File: src/rtl/vid_rd_frame_addr_gen.sv
// Read-side frame address generator: latches the frame base on VS and issues burst read
// commands line by line on downstream request. Optional frame counter: RD_FRAME_CNT_EN.
module vid_rd_frame_addr_gen #(
    parameter int                  ADDR_BITS       = 25,
    parameter int                  BURSTS_PER_LINE = 10,
    parameter int                  LINES           = 720,
    parameter logic [ADDR_BITS-1:0] BURST_STRIDE   = 25'h40,
    parameter logic [ADDR_BITS-1:0] LINE_STRIDE    = 25'h800
) (
    input  logic                 read_clk,
    input  logic                 read_rst,
    input  logic                 enable,
    input  logic                 read_vs,
    input  logic [ADDR_BITS-1:0] read_base,
    input  logic                 line_req,
    output logic                 cmd_valid,
    input  logic                 cmd_ready,
    output logic [ADDR_BITS-1:0] cmd_addr,
    output logic                 cmd_last,
    output logic                 frame_done,
    output logic                 frame_abort,
    output logic                 line_req_ovf,
`ifdef RD_FRAME_CNT_EN
    output logic [15:0]          frame_cnt,
`endif
    output logic                 busy
);
    localparam int BW = $clog2(BURSTS_PER_LINE + 1);
    localparam int LW = $clog2(LINES + 1);
    localparam logic [BW-1:0] LAST_BURST = BW'(BURSTS_PER_LINE - 1);
    localparam logic [LW-1:0] LAST_LINE  = LW'(LINES - 1);

    typedef enum logic [1:0] {S_IDLE, S_WAIT_LINE, S_ISSUE, S_DONE} state_t;

    state_t               r_state;
    logic                 r_vs_d, r_cmd_valid, r_cmd_last, r_frame_done, r_frame_abort;
    logic                 r_ovf, r_busy, r_restart, r_rs_en;
    logic [ADDR_BITS-1:0] r_cmd_addr, r_line_addr, r_rs_base;
    logic [BW-1:0]        r_burst_idx;
    logic [LW-1:0]        r_line_idx;
    logic [1:0]           r_pending;

    logic                 w_edge, w_accept, w_leave_wait, w_final, w_abort, w_start, w_start_en;
    logic [ADDR_BITS-1:0] w_start_base;

    // A frame start can come from IDLE, from DONE (VS seen on the final accept), or from an abort.
    always_comb begin
        w_edge       = read_vs & ~r_vs_d;
        w_accept     = r_cmd_valid & cmd_ready;
        w_leave_wait = (r_state == S_WAIT_LINE) && (r_pending != 2'd0 || line_req);
        w_final      = w_accept && r_cmd_last && (r_line_idx == LAST_LINE);
        w_abort      = 1'b0;
        w_start      = 1'b0;
        w_start_en   = enable;
        w_start_base = read_base;
        case (r_state)
            S_IDLE: w_start = w_edge & enable;
            S_DONE: begin
                if (r_restart) begin
                    w_start_en   = r_rs_en;
                    w_start_base = r_rs_base;
                end
                w_start = r_restart ? r_rs_en : (w_edge & enable);
            end
            default: begin
                if (w_edge && !w_final && (!r_cmd_valid || w_accept)) begin
                    w_abort = 1'b1;
                end else if (r_restart && w_accept) begin
                    w_abort = 1'b1;
                    if (!w_edge) begin
                        w_start_en   = r_rs_en;
                        w_start_base = r_rs_base;
                    end
                end
                w_start = w_abort & w_start_en;
            end
        endcase
    end

    always_ff @(posedge read_clk) begin
        if (read_rst) begin
            r_state       <= S_IDLE;
            r_vs_d        <= 1'b0;
            r_cmd_valid   <= 1'b0;
            r_cmd_last    <= 1'b0;
            r_cmd_addr    <= '0;
            r_frame_done  <= 1'b0;
            r_frame_abort <= 1'b0;
            r_ovf         <= 1'b0;
            r_busy        <= 1'b0;
            r_restart     <= 1'b0;
            r_rs_en       <= 1'b0;
            r_rs_base     <= '0;
            r_line_addr   <= '0;
            r_burst_idx   <= '0;
            r_line_idx    <= '0;
            r_pending     <= '0;
        end else begin
            r_vs_d        <= read_vs;
            r_frame_done  <= 1'b0;
            r_frame_abort <= 1'b0;

            if (w_start || w_abort) begin
                r_pending <= '0;
            end else if (line_req && !w_leave_wait) begin
                if (r_pending == 2'd3) r_ovf <= 1'b1;
                else                   r_pending <= r_pending + 2'd1;
            end else if (!line_req && w_leave_wait) begin
                r_pending <= r_pending - 2'd1;
            end

            // VS while a command is held (or on the final accept) is remembered, not acted on yet
            if (w_abort || r_state == S_DONE) r_restart <= 1'b0;
            if (w_edge && !w_abort && (r_state == S_WAIT_LINE || r_state == S_ISSUE)) begin
                r_restart <= 1'b1;
                r_rs_en   <= enable;
                r_rs_base <= read_base;
            end

            if (w_start) begin
                r_state       <= S_WAIT_LINE;
                r_line_addr   <= w_start_base;
                r_burst_idx   <= '0;
                r_line_idx    <= '0;
                r_busy        <= 1'b1;
                r_cmd_valid   <= 1'b0;
                r_cmd_last    <= 1'b0;
                r_frame_abort <= w_abort;
            end else if (w_abort) begin
                r_state       <= S_IDLE;
                r_busy        <= 1'b0;
                r_cmd_valid   <= 1'b0;
                r_cmd_last    <= 1'b0;
                r_frame_abort <= 1'b1;
            end else begin
                case (r_state)
                    S_WAIT_LINE: if (w_leave_wait) begin
                        r_state     <= S_ISSUE;
                        r_cmd_valid <= 1'b1;
                        r_cmd_addr  <= r_line_addr;
                        r_cmd_last  <= (LAST_BURST == '0);
                    end
                    S_ISSUE: if (w_accept) begin
                        if (r_cmd_last) begin
                            r_cmd_valid <= 1'b0;
                            r_cmd_last  <= 1'b0;
                            r_line_addr <= r_line_addr + LINE_STRIDE;
                            r_line_idx  <= r_line_idx + LW'(1);
                            r_burst_idx <= '0;
                            if (r_line_idx == LAST_LINE) begin
                                r_state      <= S_DONE;
                                r_frame_done <= 1'b1;
                                r_busy       <= 1'b0;
                            end else begin
                                r_state <= S_WAIT_LINE;
                            end
                        end else begin
                            r_cmd_addr  <= r_cmd_addr + BURST_STRIDE;
                            r_burst_idx <= r_burst_idx + BW'(1);
                            r_cmd_last  <= (r_burst_idx + BW'(1) == LAST_BURST);
                        end
                    end
                    S_DONE:  r_state <= S_IDLE;
                    default: ;
                endcase
            end
        end
    end

`ifdef RD_FRAME_CNT_EN
    logic [15:0] r_frame_cnt;
    always_ff @(posedge read_clk) begin
        if (read_rst)          r_frame_cnt <= '0;
        else if (r_frame_done) r_frame_cnt <= r_frame_cnt + 16'd1;
    end
    assign frame_cnt = r_frame_cnt;
`endif

    assign cmd_valid    = r_cmd_valid;
    assign cmd_addr     = r_cmd_addr;
    assign cmd_last     = r_cmd_last;
    assign frame_done   = r_frame_done;
    assign frame_abort  = r_frame_abort;
    assign line_req_ovf = r_ovf;
    assign busy         = r_busy;

endmodule

File: config.mk
export PLATFORM = ihp-sg13g2
export DESIGN_NAME = vid_rd_frame_addr_gen
export DESIGN_NICKNAME = d
export VERILOG_FILES = /design/src/rtl/vid_rd_frame_addr_gen.sv
export SDC_FILE = /design/constraint.sdc
export NUM_CORES = 1
export LEC_CHECK = 0
export BUFFER_PORTS_ARGS = -buffer_cell sg13g2_buf_1
export CAP_MARGIN = 20
export CORE_MARGIN = 25
export CORE_UTILIZATION = 45
export CTS_CLUSTER_DIAMETER = 200
export DETAILED_ROUTE_END_ITERATION = 10
export HOLD_SLACK_MARGIN = 0.06
export PLACE_DENSITY = 0.78
export SLEW_MARGIN = 20
export SYNTH_ARGS = -nofsm -noshare
export SYNTH_HDL_FRONTEND = slang
export SYNTH_SLANG_ARGS = --single-unit
File: constraint.sdc
create_clock -name read_clk -period 1.49 [get_ports read_clk]
set_input_delay 0.2235 -clock read_clk [delete_from_list [all_inputs] [get_ports read_clk]]
set_output_delay 0.2235 -clock read_clk [all_outputs]
set_load 0.1 [all_outputs]
==> results.tsv, run 1 <==
stage	metric	value	unit
cts	clk sink count	102	
run	MaxCap Viol Count	0	
logic_synthesis	Post-Syn Area per Cell	15.7	um2
detailed_routing	Pre-antenna DRT Iters	5	
detailed_routing	DRT iter0 DRCs	373	
detailed_routing	drt wl/cell	22.6	um
cts	deepest clock path buffer count	2	
logic_synthesis	Synth cell types	37	
place	routability cong.	0.493	
cts	Root Driver	buf_8	
sta	Worst Hold Slack	0.108	ns
detailed_routing	Total Routed Length	20800	um
pwr	Leak	695	nW
sta	Max Clock Freq	687	MHz
sta	final hold vios	0	
critical_path	crit end category	flop	
grt	vias in the first global route	5335	
floorplanning	Well Taps	0	
logic_synthesis	dominant cell type by area after synthesis	dfrbpq_1	
critical_path	Worst Path Required	1.67	ns
cts	CTS buffer count	17	
detailed_routing	Avg Vias per Cell	5.76	
critical_path	Worst Setup Start Kind	flop	
sta	Setup violations, final	0	
sta	fin crit share	97.7	%
detailed_routing	Post-DRT Antenna Nets	0	
floorplanning	Initial Util	46.1	%
sta	Least-Margin Pin Slew	0.445	ns
cts	TritonCTS clock tree	built	
place	Post-Place Cell Area	12000	um2
logic_synthesis	Post-Syn Area	10700	um2
logic_synthesis	Synth Register Bits	102	
logic_synthesis	Post-Synthesis Cells	683	
logic_synthesis	Synth top cells by count	102 x dfrbpq_1, 88 x nand2_1, 87 x a21oi_1	
sta	Rel. slew slack	82.2	%
logic_synthesis	sequential fraction of the synthesis area	46.7	%
cts	CTS H-Tree Depth	4	
layout	Post-layout nets	942	
grt	initial antenna violation count	0	
place	DP Wirelength	16500	um
logic_synthesis	Synth Flop Type	dfrbpq_1	
sta	fin. max-slew vios	0	
logic_synthesis	largest cells by area after synthesis	dfrbpq_1 47%, a21oi_1 7.4%, nand2_1 6.0%	
floorplanning	die width	204	um
detailed_routing	Metal2 WL	10600	um
floorplanning	num rows	40	
place	input/output buffers	61	
layout	share of layout cells above drive strength 1	8.23	%
grt	gr ovfl total	0	
critical_path	worst path arrival time	1.64	ns
sta	Tmin final	1.46	ns
floorplanning	# IOs	62	
place	pre-CTS setup slack	-0.00507	ns
sta	Worst Setup Slack, final	0.0341	ns
cts	clock-pin slew on the worst setup and hold paths	0.03	ns
status	status	finished, violations left	
status	violated checks	fanout limit	
layout	Antenna Cells	0	
detailed_routing	via count	5320	
detailed_routing	Remaining DRCs	0	
grt	largest net degree at the start of global routing	17	
floorplanning	total core area	23200	um2
logic_synthesis	Synth Warn #	1	
floorplanning	die area	41700	um2
grt	GR Util All Layers	6.82	%
critical_path	Crit Path Class	reg -> reg	
critical_path	CP Max Fanout	6	
logic_synthesis	count leader, synth	dfrbpq_1	
floorplanning	DIE HEIGHT	204	um
logic_synthesis	Synth top area share	46.7	%
layout	design area	13100	um2
pwr	peak supply drop	8.70	mV
sta	Final Skew	0.00830	ns
grt	global-route wire length before repair	33600	um
layout	Area Growth Syn to Fin	22.3	%
cts	Clock Latency Late Sink	0.30	ns
detailed_routing	Metal3 wire len	9490	um
detailed_routing	Routed Metal4 length	730	um
sta	max-fanout violation count	1	
min_path	HP Class	in -> reg	
pwr	Pwr per Cell Area	534	nW/um2
sta	setup TNS	0	ns
[worst max-delay path: stages (launching register included)]
cell and delay [ns]:
dfrbpq_1 0.20, nand4_1 0.10, buf_2 0.12, or4_2 0.26, a21o_2 0.18, buf_1 0.10
buf_1 0.08, nor3_1 0.13, xnor2_1 0.12, nor2_1 0.04
[routing by layer]
| metal | share of wire (%) | global-route usage, % | up-vias |
|---|---|---|---|
| Metal5 | 0.014 | 0 | - |
| Metal4 | 3.5 | 0.0631 | 2 |
| Metal3 | 46 | 11.1 | 133 |
| Metal2 | 51 | 16.8 | 2345 |
| Metal1 | - | - | 2840 |
[stage by stage]
stage | utilization [%] | std cells | total power, mW
6_report | 56.4 | 924 | 6.99
5_1_grt | 56.4 | 924 | 7.22
4_1_cts | 55.4 | 912 | 7.01
3_5_place_dp | 51.8 | 880 | 4.49
3_3_place_gp | 51.8 | 880 | 4.48
2_1_floorplan | - | 784 | 4.35
[repair_timing]
item,CTS,global route
setup endpoints to repair,0,58
endpoints found under the hold margin,0,7
setup buffers,0,5
hold buffers,0,7
gates resized for setup,0,15
[power breakdown]
part	total (mW)	switching [mW]	internal (mW)
combinational	0.567	0.350	0.217
sequential	3.92	0.0643	3.86
clock	2.50	0.834	1.67
total	6.99	1.25	5.74
[kinds of logic after synthesis]
kind of cell           count (synthesis)  share of synthesized area, %
AO/OA/AOI/OAI                        155                          14.0
XOR/XNOR                              14                          1.90
buffers and inverters                 75                          7.66
flip-flops                           102                          46.7
multiplexers                          25                          4.24
other                                  1                        0.0678
AND/OR/NAND/NOR                      311                          25.5
[flip-flops by register name (all words and copies together), names as in the netlist]
name,flops
busy,1
cmd_last,1
r_line_addr,25
r_restart,1
r_burst_idx,4
frame_done,1
line_req_ovf,1
cmd_valid,1
r_state,2
r_line_idx,10
r_rs_base,25
r_vs_d,1
cmd_addr,25
frame_abort,1
r_rs_en,1
r_pending,2
[layout by cell type (no fill, tap or decap), types with 7 or more instances in the layout]
| master | count |
|---|---|
| a21oi_1 | 86 |
| tiehi | 102 |
| dfrbpq_2 | 10 |
| o21ai_1 | 43 |
| buf_4 | 11 |
| buf_1 | 130 |
| dlygate4sd3_1 | 7 |
| nand2b_1 | 19 |
| nand2_1 | 87 |
| buf_16 | 16 |
| and2_1 | 11 |
| nor2_1 | 60 |
| and4_1 | 8 |
| mux2_1 | 25 |
| buf_8 | 8 |
| dfrbpq_1 | 92 |
| nor4_1 | 9 |
| nand4_1 | 21 |
| a22oi_1 | 9 |
| nor3_1 | 43 |
| inv_1 | 29 |
| xnor2_1 | 8 |
| nand3_1 | 19 |
| buf_2 | 14 |
[cell type report]
| class | count | area (um2) |
|---|---|---|
| flip-flops and latches | 102 | 5020 |
| clock buffers | 22 | 786 |
| repair buffers | 164 | 1470 |
| multi-input cells | 505 | 4920 |
| fillers | 1293 | 10100 |
| clock inverters | 10 | 54.4 |
| tie cells | 102 | 740 |
| inverters | 19 | 103 |
[path summary, 6_finish.rpt]
check / to / start / slack [ns] / cells after the start
hold / removal: r_rs_base[19]$_SDFFE_PP0P_ / read_base[19] / 0.11 / 3
setup reg to reg: r_line_idx[8]$_SDFFE_PP0P_ / r_line_idx[3]$_SDFFE_PP0P_ / 0.03 / 9
setup / recovery: r_line_idx[8]$_SDFFE_PP0P_ / r_line_idx[3]$_SDFFE_PP0P_ / 0.03 / 9
hold reg to reg: line_req_ovf$_SDFFE_PP0P_ / line_req_ovf$_SDFFE_PP0P_ / 0.28 / 2
No activity file was read; power rests on OpenSTA's default activity.
==> inputs of run 2 (changes only) <==
CORE_UTILIZATION = 40   (was 45)
PLACE_DENSITY = 0.72   (was 0.78)
TNS_END_PERCENT = 30   (was not set)
==> run 2 against run 1 <==
Effect of this change: the flow still finishes with violations (fanout limit); setup slack better by 0.019 ns; critical path type unchanged; routed wire length is 1.3% higher; register-to-register slack better by 0.02 ns; sequential cell count is the same; final area decreased by 0.14%; hold slack lost 0.00093 ns; critical path depth is 1 lower; final cell count fell by 0.11%; non-clock buffer count fell by 1; combinational power is 2% lower; clock power is essentially flat; clock skew down 0.0049 ns.
==> results.tsv, run 2 (synthesis gave the netlist of run 1 again) <==
stage	metric	value	unit	change
detailed_routing	via count	5232		was 5320
pwr	peak supply drop	7.59	mV	was 8.70 mV
floorplanning	# IOs	62		unchanged
sta	Least-Margin Pin Slew	0.450	ns	was 0.445 ns
sta	fin. max-slew vios	0		unchanged
run	MaxCap Viol Count	0		unchanged
sta	max-fanout violation count	1		unchanged
layout	most common cell after layout, fill and taps aside	buf_1		unchanged
cts	CTS H-Tree Depth	4		unchanged
pwr	total design power	6.98	mW	was 6.99 mW
place	input/output buffers	61		unchanged
status	status	finished, violations left		unchanged
cts	CTS buffer count	17		unchanged
cts	TritonCTS clock tree	built		unchanged
place	Placed Cells	882		was 880
layout	Antenna Cells	0		unchanged
floorplanning	Well Taps	0		unchanged
floorplanning	die width	214	um	was 204 um
layout	share of layout cells above drive strength 1	9.10	%	was 8.23%
cts	deepest clock path buffer count	2		unchanged
sta	Worst Setup Slack, final	0.0529	ns	was 0.0341 ns
grt	largest net degree at the start of global routing	17		unchanged
detailed_routing	Remaining DRCs	0		unchanged
place	DP Wirelength	16600	um	was 16500 um
grt	vias in the first global route	5340		was 5335
critical_path	reg2reg setup slack	0.05	ns	was 0.03 ns
sta	final hold vios	0		unchanged
detailed_routing	DRT iter0 DRCs	234		was 373
grt	GR Util All Layers	6.29	%	was 6.82%
critical_path	Worst Path Required	1.67	ns	about the same
sta	Final Skew	0.00344	ns	was 0.00830 ns
critical_path	Worst Setup Start Kind	flop		unchanged
sta	Rel. slew slack	82.1	%	was 82.2%
place	pre-CTS setup slack	0.0153	ns	was -0.00507 ns
critical_path	CP Max Fanout	5		was 6
critical_path	worst path arrival time	1.62	ns	was 1.64 ns
status	violated checks	fanout limit		unchanged
grt	global-route wire length before repair	33500	um	was 33600 um
floorplanning	total core area	25800	um2	was 23200 um2
cts	clk sink count	102		unchanged
detailed_routing	drt wl/cell	22.9	um	was 22.6 um
pwr	Pwr per Cell Area	534	nW/um2	about the same
layout	Area Growth Syn to Fin	22.2	%	was 22.3%
cts	number of hold buffers added after cts	0		unchanged
min_path	HP Class	in -> reg		unchanged
cts	Clock Latency Late Sink	0.30	ns	about the same
sta	Tmin final	1.44	ns	was 1.46 ns
floorplanning	die area	45600	um2	was 41700 um2
sta	fin crit share	96.4	%	was 97.7%
critical_path	Crit Path Class	reg -> reg		unchanged
floorplanning	num rows	42		was 40
sta	RSZ-0062 raised after global routing	yes		
floorplanning	DIE HEIGHT	214	um	was 204 um
detailed_routing	Post-DRT Antenna Nets	0		unchanged
critical_path	crit end category	flop		unchanged
grt	gr ovfl total	0		unchanged
layout	Post-Layout Cell Count	923		was 924
cts	clock-pin slew on the worst setup and hold paths	0.03	ns	about the same
pwr	Leak	852	nW	was 695 nW
detailed_routing	Avg Vias per Cell	5.67		was 5.76
detailed_routing	Pre-antenna DRT Iters	4		was 5
layout	post-layout util	50.6	%	was 56.4%
place	routability cong.	0.491		was 0.493
layout	most frequent cells in the layout	134 x buf_1, 102 x tiehi, 92 x dfrbpq_1		was 130 x buf_1, 102 x tiehi, 92 x dfrbpq_1
floorplanning	Initial Util	41.4	%	was 46.1%
grt	initial antenna violation count	0		unchanged
detailed_routing	Total Routed Length	21100	um	was 20800 um
sta	setup TNS	0	ns	unchanged
layout	Post-layout nets	941		was 942
cts	Root Driver	buf_8		unchanged
sta	Setup violations, final	0		unchanged
sta	Max Clock Freq	696	MHz	was 687 MHz
run 2: cell count changes in the layout (fill, tap and decap cells not counted), sizes merged:
cell | previous run | this run
buf | 179 | 185
dlygate4sd3 | 7 | 0
run 2: final timing paths:
kind                                   start                          to  cells after the start
setup / recovery  r_line_idx[2]$_SDFFE_PP0P_  r_line_idx[9]$_SDFFE_PP0P_                      8
hold / removal                  read_base[3]   r_rs_base[3]$_SDFFE_PP0P_                      3
setup reg to reg  r_line_idx[2]$_SDFFE_PP0P_  r_line_idx[9]$_SDFFE_PP0P_                      8
hold reg to reg    line_req_ovf$_SDFFE_PP0P_   line_req_ovf$_SDFFE_PP0P_                      2
run 2: cell type report:
cell class                      count  area [um2]
Sequential cell                   102        5020
Clock inverter                     10        54.4
Multi-Input combinational cell    505        4970
Timing Repair Buffer              163        1410
Clock buffer                       22         786
Inverter                           19         103
Tie cell                          102         740
Fill cell                        1528       12800
run 2: through the flow:
stage	area [um2]	hold WS [ns]
after floorplan	11500	0.277
after global placement	12000	0.271
after detailed placement	12000	0.280
after CTS	12900	0.0858
after global routing	13100	0.0888
final	13100	0.107
run 2: per-layer routing:
layer	GRT usage, %	wire [um]	up-vias
Metal5	0	0	-
Metal4	0	370	0
Metal3	10.6	9670	81
Metal2	15.0	11100	2328
Metal1	-	-	2823
run 2: what timing repair did:
item | CTS | global route
setup buffers | 0 | 9
resized for setup | 0 | 23
endpoints found under the setup margin | 0 | 77
run 2: critical path, stage by stage, from the launching register on:
cell and delay [ns]:
dfrbpq_1 0.19, nand4_1 0.13, buf_2 0.12, or4_2 0.28, a21o_2 0.18, buf_1 0.12, nor4_2 0.15, xnor2_1 0.12
nor2_1 0.04
run 2: report_power, final:
group          internal (mW)  switching (mW)  total [mW]
clock                   1.67           0.832        2.50
combinational          0.210           0.348       0.558
sequential              3.86          0.0662        3.92
==> inputs of run 3 (changes only) <==
PLACE_DENSITY = 0.62   (was 0.72)
RECOVER_POWER = 25   (was not set)
REMOVE_ABC_BUFFERS = 1   (was not set)
==> run 3 against run 2 <==
Effect of this change: the flow still finishes with violations (fanout limit); die area unchanged; hold slack got worse by 0.0038 ns; utilization increased by 0.11 points; clock skew about the same; sequential cell count unchanged; combinational power increased by 3.8%; critical path depth unchanged; first-iteration DRC count increased by 38%; final cell count increased by 1.2%.
==> results.tsv, run 3 (synthesis gave the netlist of run 1 again) <==
stage	metric	value	unit	change
detailed_routing	via count	5430		was 5232
detailed_routing	DRT iter0 DRCs	322		was 234
status	violated checks	fanout limit		unchanged
layout	Post-layout nets	957		was 941
floorplanning	Well Taps	0		unchanged
layout	Antenna Cells	0		unchanged
layout	fill count	1549		was 1528
grt	global-route wire length before repair	34800	um	was 33500 um
pwr	Leak	849	nW	was 852 nW
critical_path	worst path arrival time	1.65	ns	was 1.62 ns
grt	gr ovfl total	0		unchanged
detailed_routing	Avg Vias per Cell	5.81		was 5.67
grt	initial antenna violation count	0		unchanged
cts	Root Driver	buf_8		unchanged
sta	RSZ-0062 raised after global routing	yes		unchanged
floorplanning	num rows	42		unchanged
min_path	HP Class	in -> reg		unchanged
sta	Tmin final	1.48	ns	was 1.44 ns
cts	CTS H-Tree Depth	4		unchanged
floorplanning	# IOs	62		unchanged
place	routability cong.	0.501		was 0.491
cts	deepest clock path buffer count	2		unchanged
layout	most frequent cells in the layout	143 x buf_1, 102 x tiehi, 100 x dfrbpq_1		was 134 x buf_1, 102 x tiehi, 92 x dfrbpq_1
cts	clk sink count	102		unchanged
pwr	peak supply drop	11.9	mV	was 7.59 mV
detailed_routing	drt wl/cell	24.3	um	was 22.9 um
floorplanning	total core area	25800	um2	unchanged
place	input/output buffers	61		unchanged
critical_path	Worst path max stage delay	0.26	ns	was 0.28 ns
detailed_routing	Routed Metal4 length	588	um	was 370 um
critical_path	Crit Path Class	reg -> reg		unchanged
critical_path	Worst Path Required	1.66	ns	was 1.67 ns
detailed_routing	Metal3 wire len	9990	um	was 9670 um
cts	TritonCTS clock tree	built		unchanged
sta	Setup violations, final	0		unchanged
critical_path	CP Max Fanout	8		was 5
floorplanning	die area	45600	um2	unchanged
sta	Rel. slew slack	82.1	%	about the same
sta	Final Skew	0.00367	ns	was 0.00344 ns
critical_path	crit end category	flop		unchanged
cts	number of hold buffers added after cts	0		unchanged
floorplanning	Initial Util	41.4	%	unchanged
detailed_routing	Total Routed Length	22700	um	was 21100 um
status	status	finished, violations left		unchanged
layout	Area Growth Syn to Fin	22.4	%	was 22.2%
pwr	Pwr per Cell Area	532	nW/um2	was 534 nW/um2
sta	max-fanout violation count	1		unchanged
cts	clock-pin slew on the worst setup and hold paths	0.03	ns	about the same
sta	Max Clock Freq	677	MHz	was 696 MHz
sta	fin. max-slew vios	0		unchanged
critical_path	Worst Setup Start Kind	flop		unchanged
sta	final hold vios	0		unchanged
cts	Clock Latency Late Sink	0.30	ns	about the same
floorplanning	DIE HEIGHT	214	um	unchanged
place	DP Wirelength	18000	um	was 16600 um
sta	Worst Hold Slack	0.104	ns	was 0.107 ns
place	Placed Cells	889		was 882
grt	largest net degree at the start of global routing	17		unchanged
detailed_routing	Pre-antenna DRT Iters	5		was 4
critical_path	CP max stage cell	or4_2		unchanged
grt	GR Util All Layers	6.61	%	was 6.29%
grt	vias in the first global route	5428		was 5340
critical_path	crit path buf inv count	2		unchanged
run	MaxCap Viol Count	0		unchanged
floorplanning	die width	214	um	unchanged
sta	fin crit share	99.2	%	was 96.4%
layout	share of layout cells above drive strength 1	7.71	%	was 9.10%
layout	Post-Layout Cell Count	934		was 923
critical_path	Crit path max-delay family	simple AND/OR/NAND/NOR gates		unchanged
detailed_routing	Metal2 WL	12100	um	was 11100 um
critical_path	worst-path cell chain	nand4_1 > buf_4 > or4_2 > a21o_2 > buf_1 > nor4_1 > nor3_1 > nor3_1		was nand4_1 > buf_2 > or4_2 > a21o_2 > buf_1 > nor4_2 > xnor2_1 > nor2_1
detailed_routing	Remaining DRCs	0		unchanged
sta	Least-Margin Pin Slew	0.449	ns	was 0.450 ns
detailed_routing	Post-DRT Antenna Nets	0		unchanged
critical_path	crit-path most repeated cell	nor3_1		
cts	CTS buffer count	17		unchanged
layout	most common cell after layout, fill and taps aside	buf_1		unchanged
## run 3: changes by cell type in the layout (fill, tap and decap cells not counted), sizes merged
cell,delta
buf,+11
## run 3: cell type report
cell class | count | area, um2 | share of cell area, %
inverter | 19 | 103 | 0.789
multi-input combinational | 505 | 4910 | 37.4
sequential | 102 | 5000 | 38.2
timing repair buffer | 179 | 1550 | 11.8
tie | 102 | 740 | 5.65
clock buffer | 17 | 749 | 5.72
clock inverter | 10 | 54.4 | 0.415
## run 3: final timing paths
kind / from / slack, ns / cells after the start / endpoint
worst max register to register: r_line_idx[3]$_SDFFE_PP0P_ / 0.01 / 8 / r_line_addr[13]$_SDFFE_PP0P_
worst max-delay path: r_line_idx[3]$_SDFFE_PP0P_ / 0.01 / 8 / r_line_addr[13]$_SDFFE_PP0P_
worst min-delay path: read_base[22] / 0.10 / 3 / r_rs_base[22]$_SDFFE_PP0P_
worst min register to register: r_rs_base[12]$_SDFFE_PP0P_ / 0.30 / 2 / r_rs_base[12]$_SDFFE_PP0P_
## run 3: what timing repair did
item,CTS,global route
setup endpoints to repair,47,72
setup buffers,1,17
pin swaps,1,6
resized for setup,2,17
gates cloned,0,0
## run 3: where the power goes
part	total, mW	switching (mW)	internal, mW
clock network	2.47	0.837	1.63
registers	3.92	0.0669	3.85
logic	0.579	0.359	0.220
total	6.97	1.26	5.70
## run 3: per-stage QoR
step	cell area [um2]	power [mW]	setup TNS, ns	util [%]	setup slack, ns
3_3_place_gp	12100	4.49	-0.505	46.8	-0.0409
5_1_grt	13100	7.19	-0.157	50.7	-0.0454
3_5_place_dp	12100	4.51	-1.17	46.8	-0.0656
4_1_cts	12900	7.00	-0.0111	50.0	-0.0111
6_report	13100	6.97	0	50.7	0.0122
2_1_floorplan	10700	4.26	-33.31	-	-0.487
## run 3: worst min-delay path, cell delays in order
cell and delay (ns):
buf_1 0.06, nand2_1 0.03, a21oi_1 0.05
## run 3: routing by layer
layer   track usage, %  vias to the layer above  part of all wire [%]
Metal1               -                     2843                     -
Metal2            16.2                     2453                    53
Metal3            10.8                      134                    44
Metal4          0.0870                        0                   2.6
Metal5               0                        -                     0
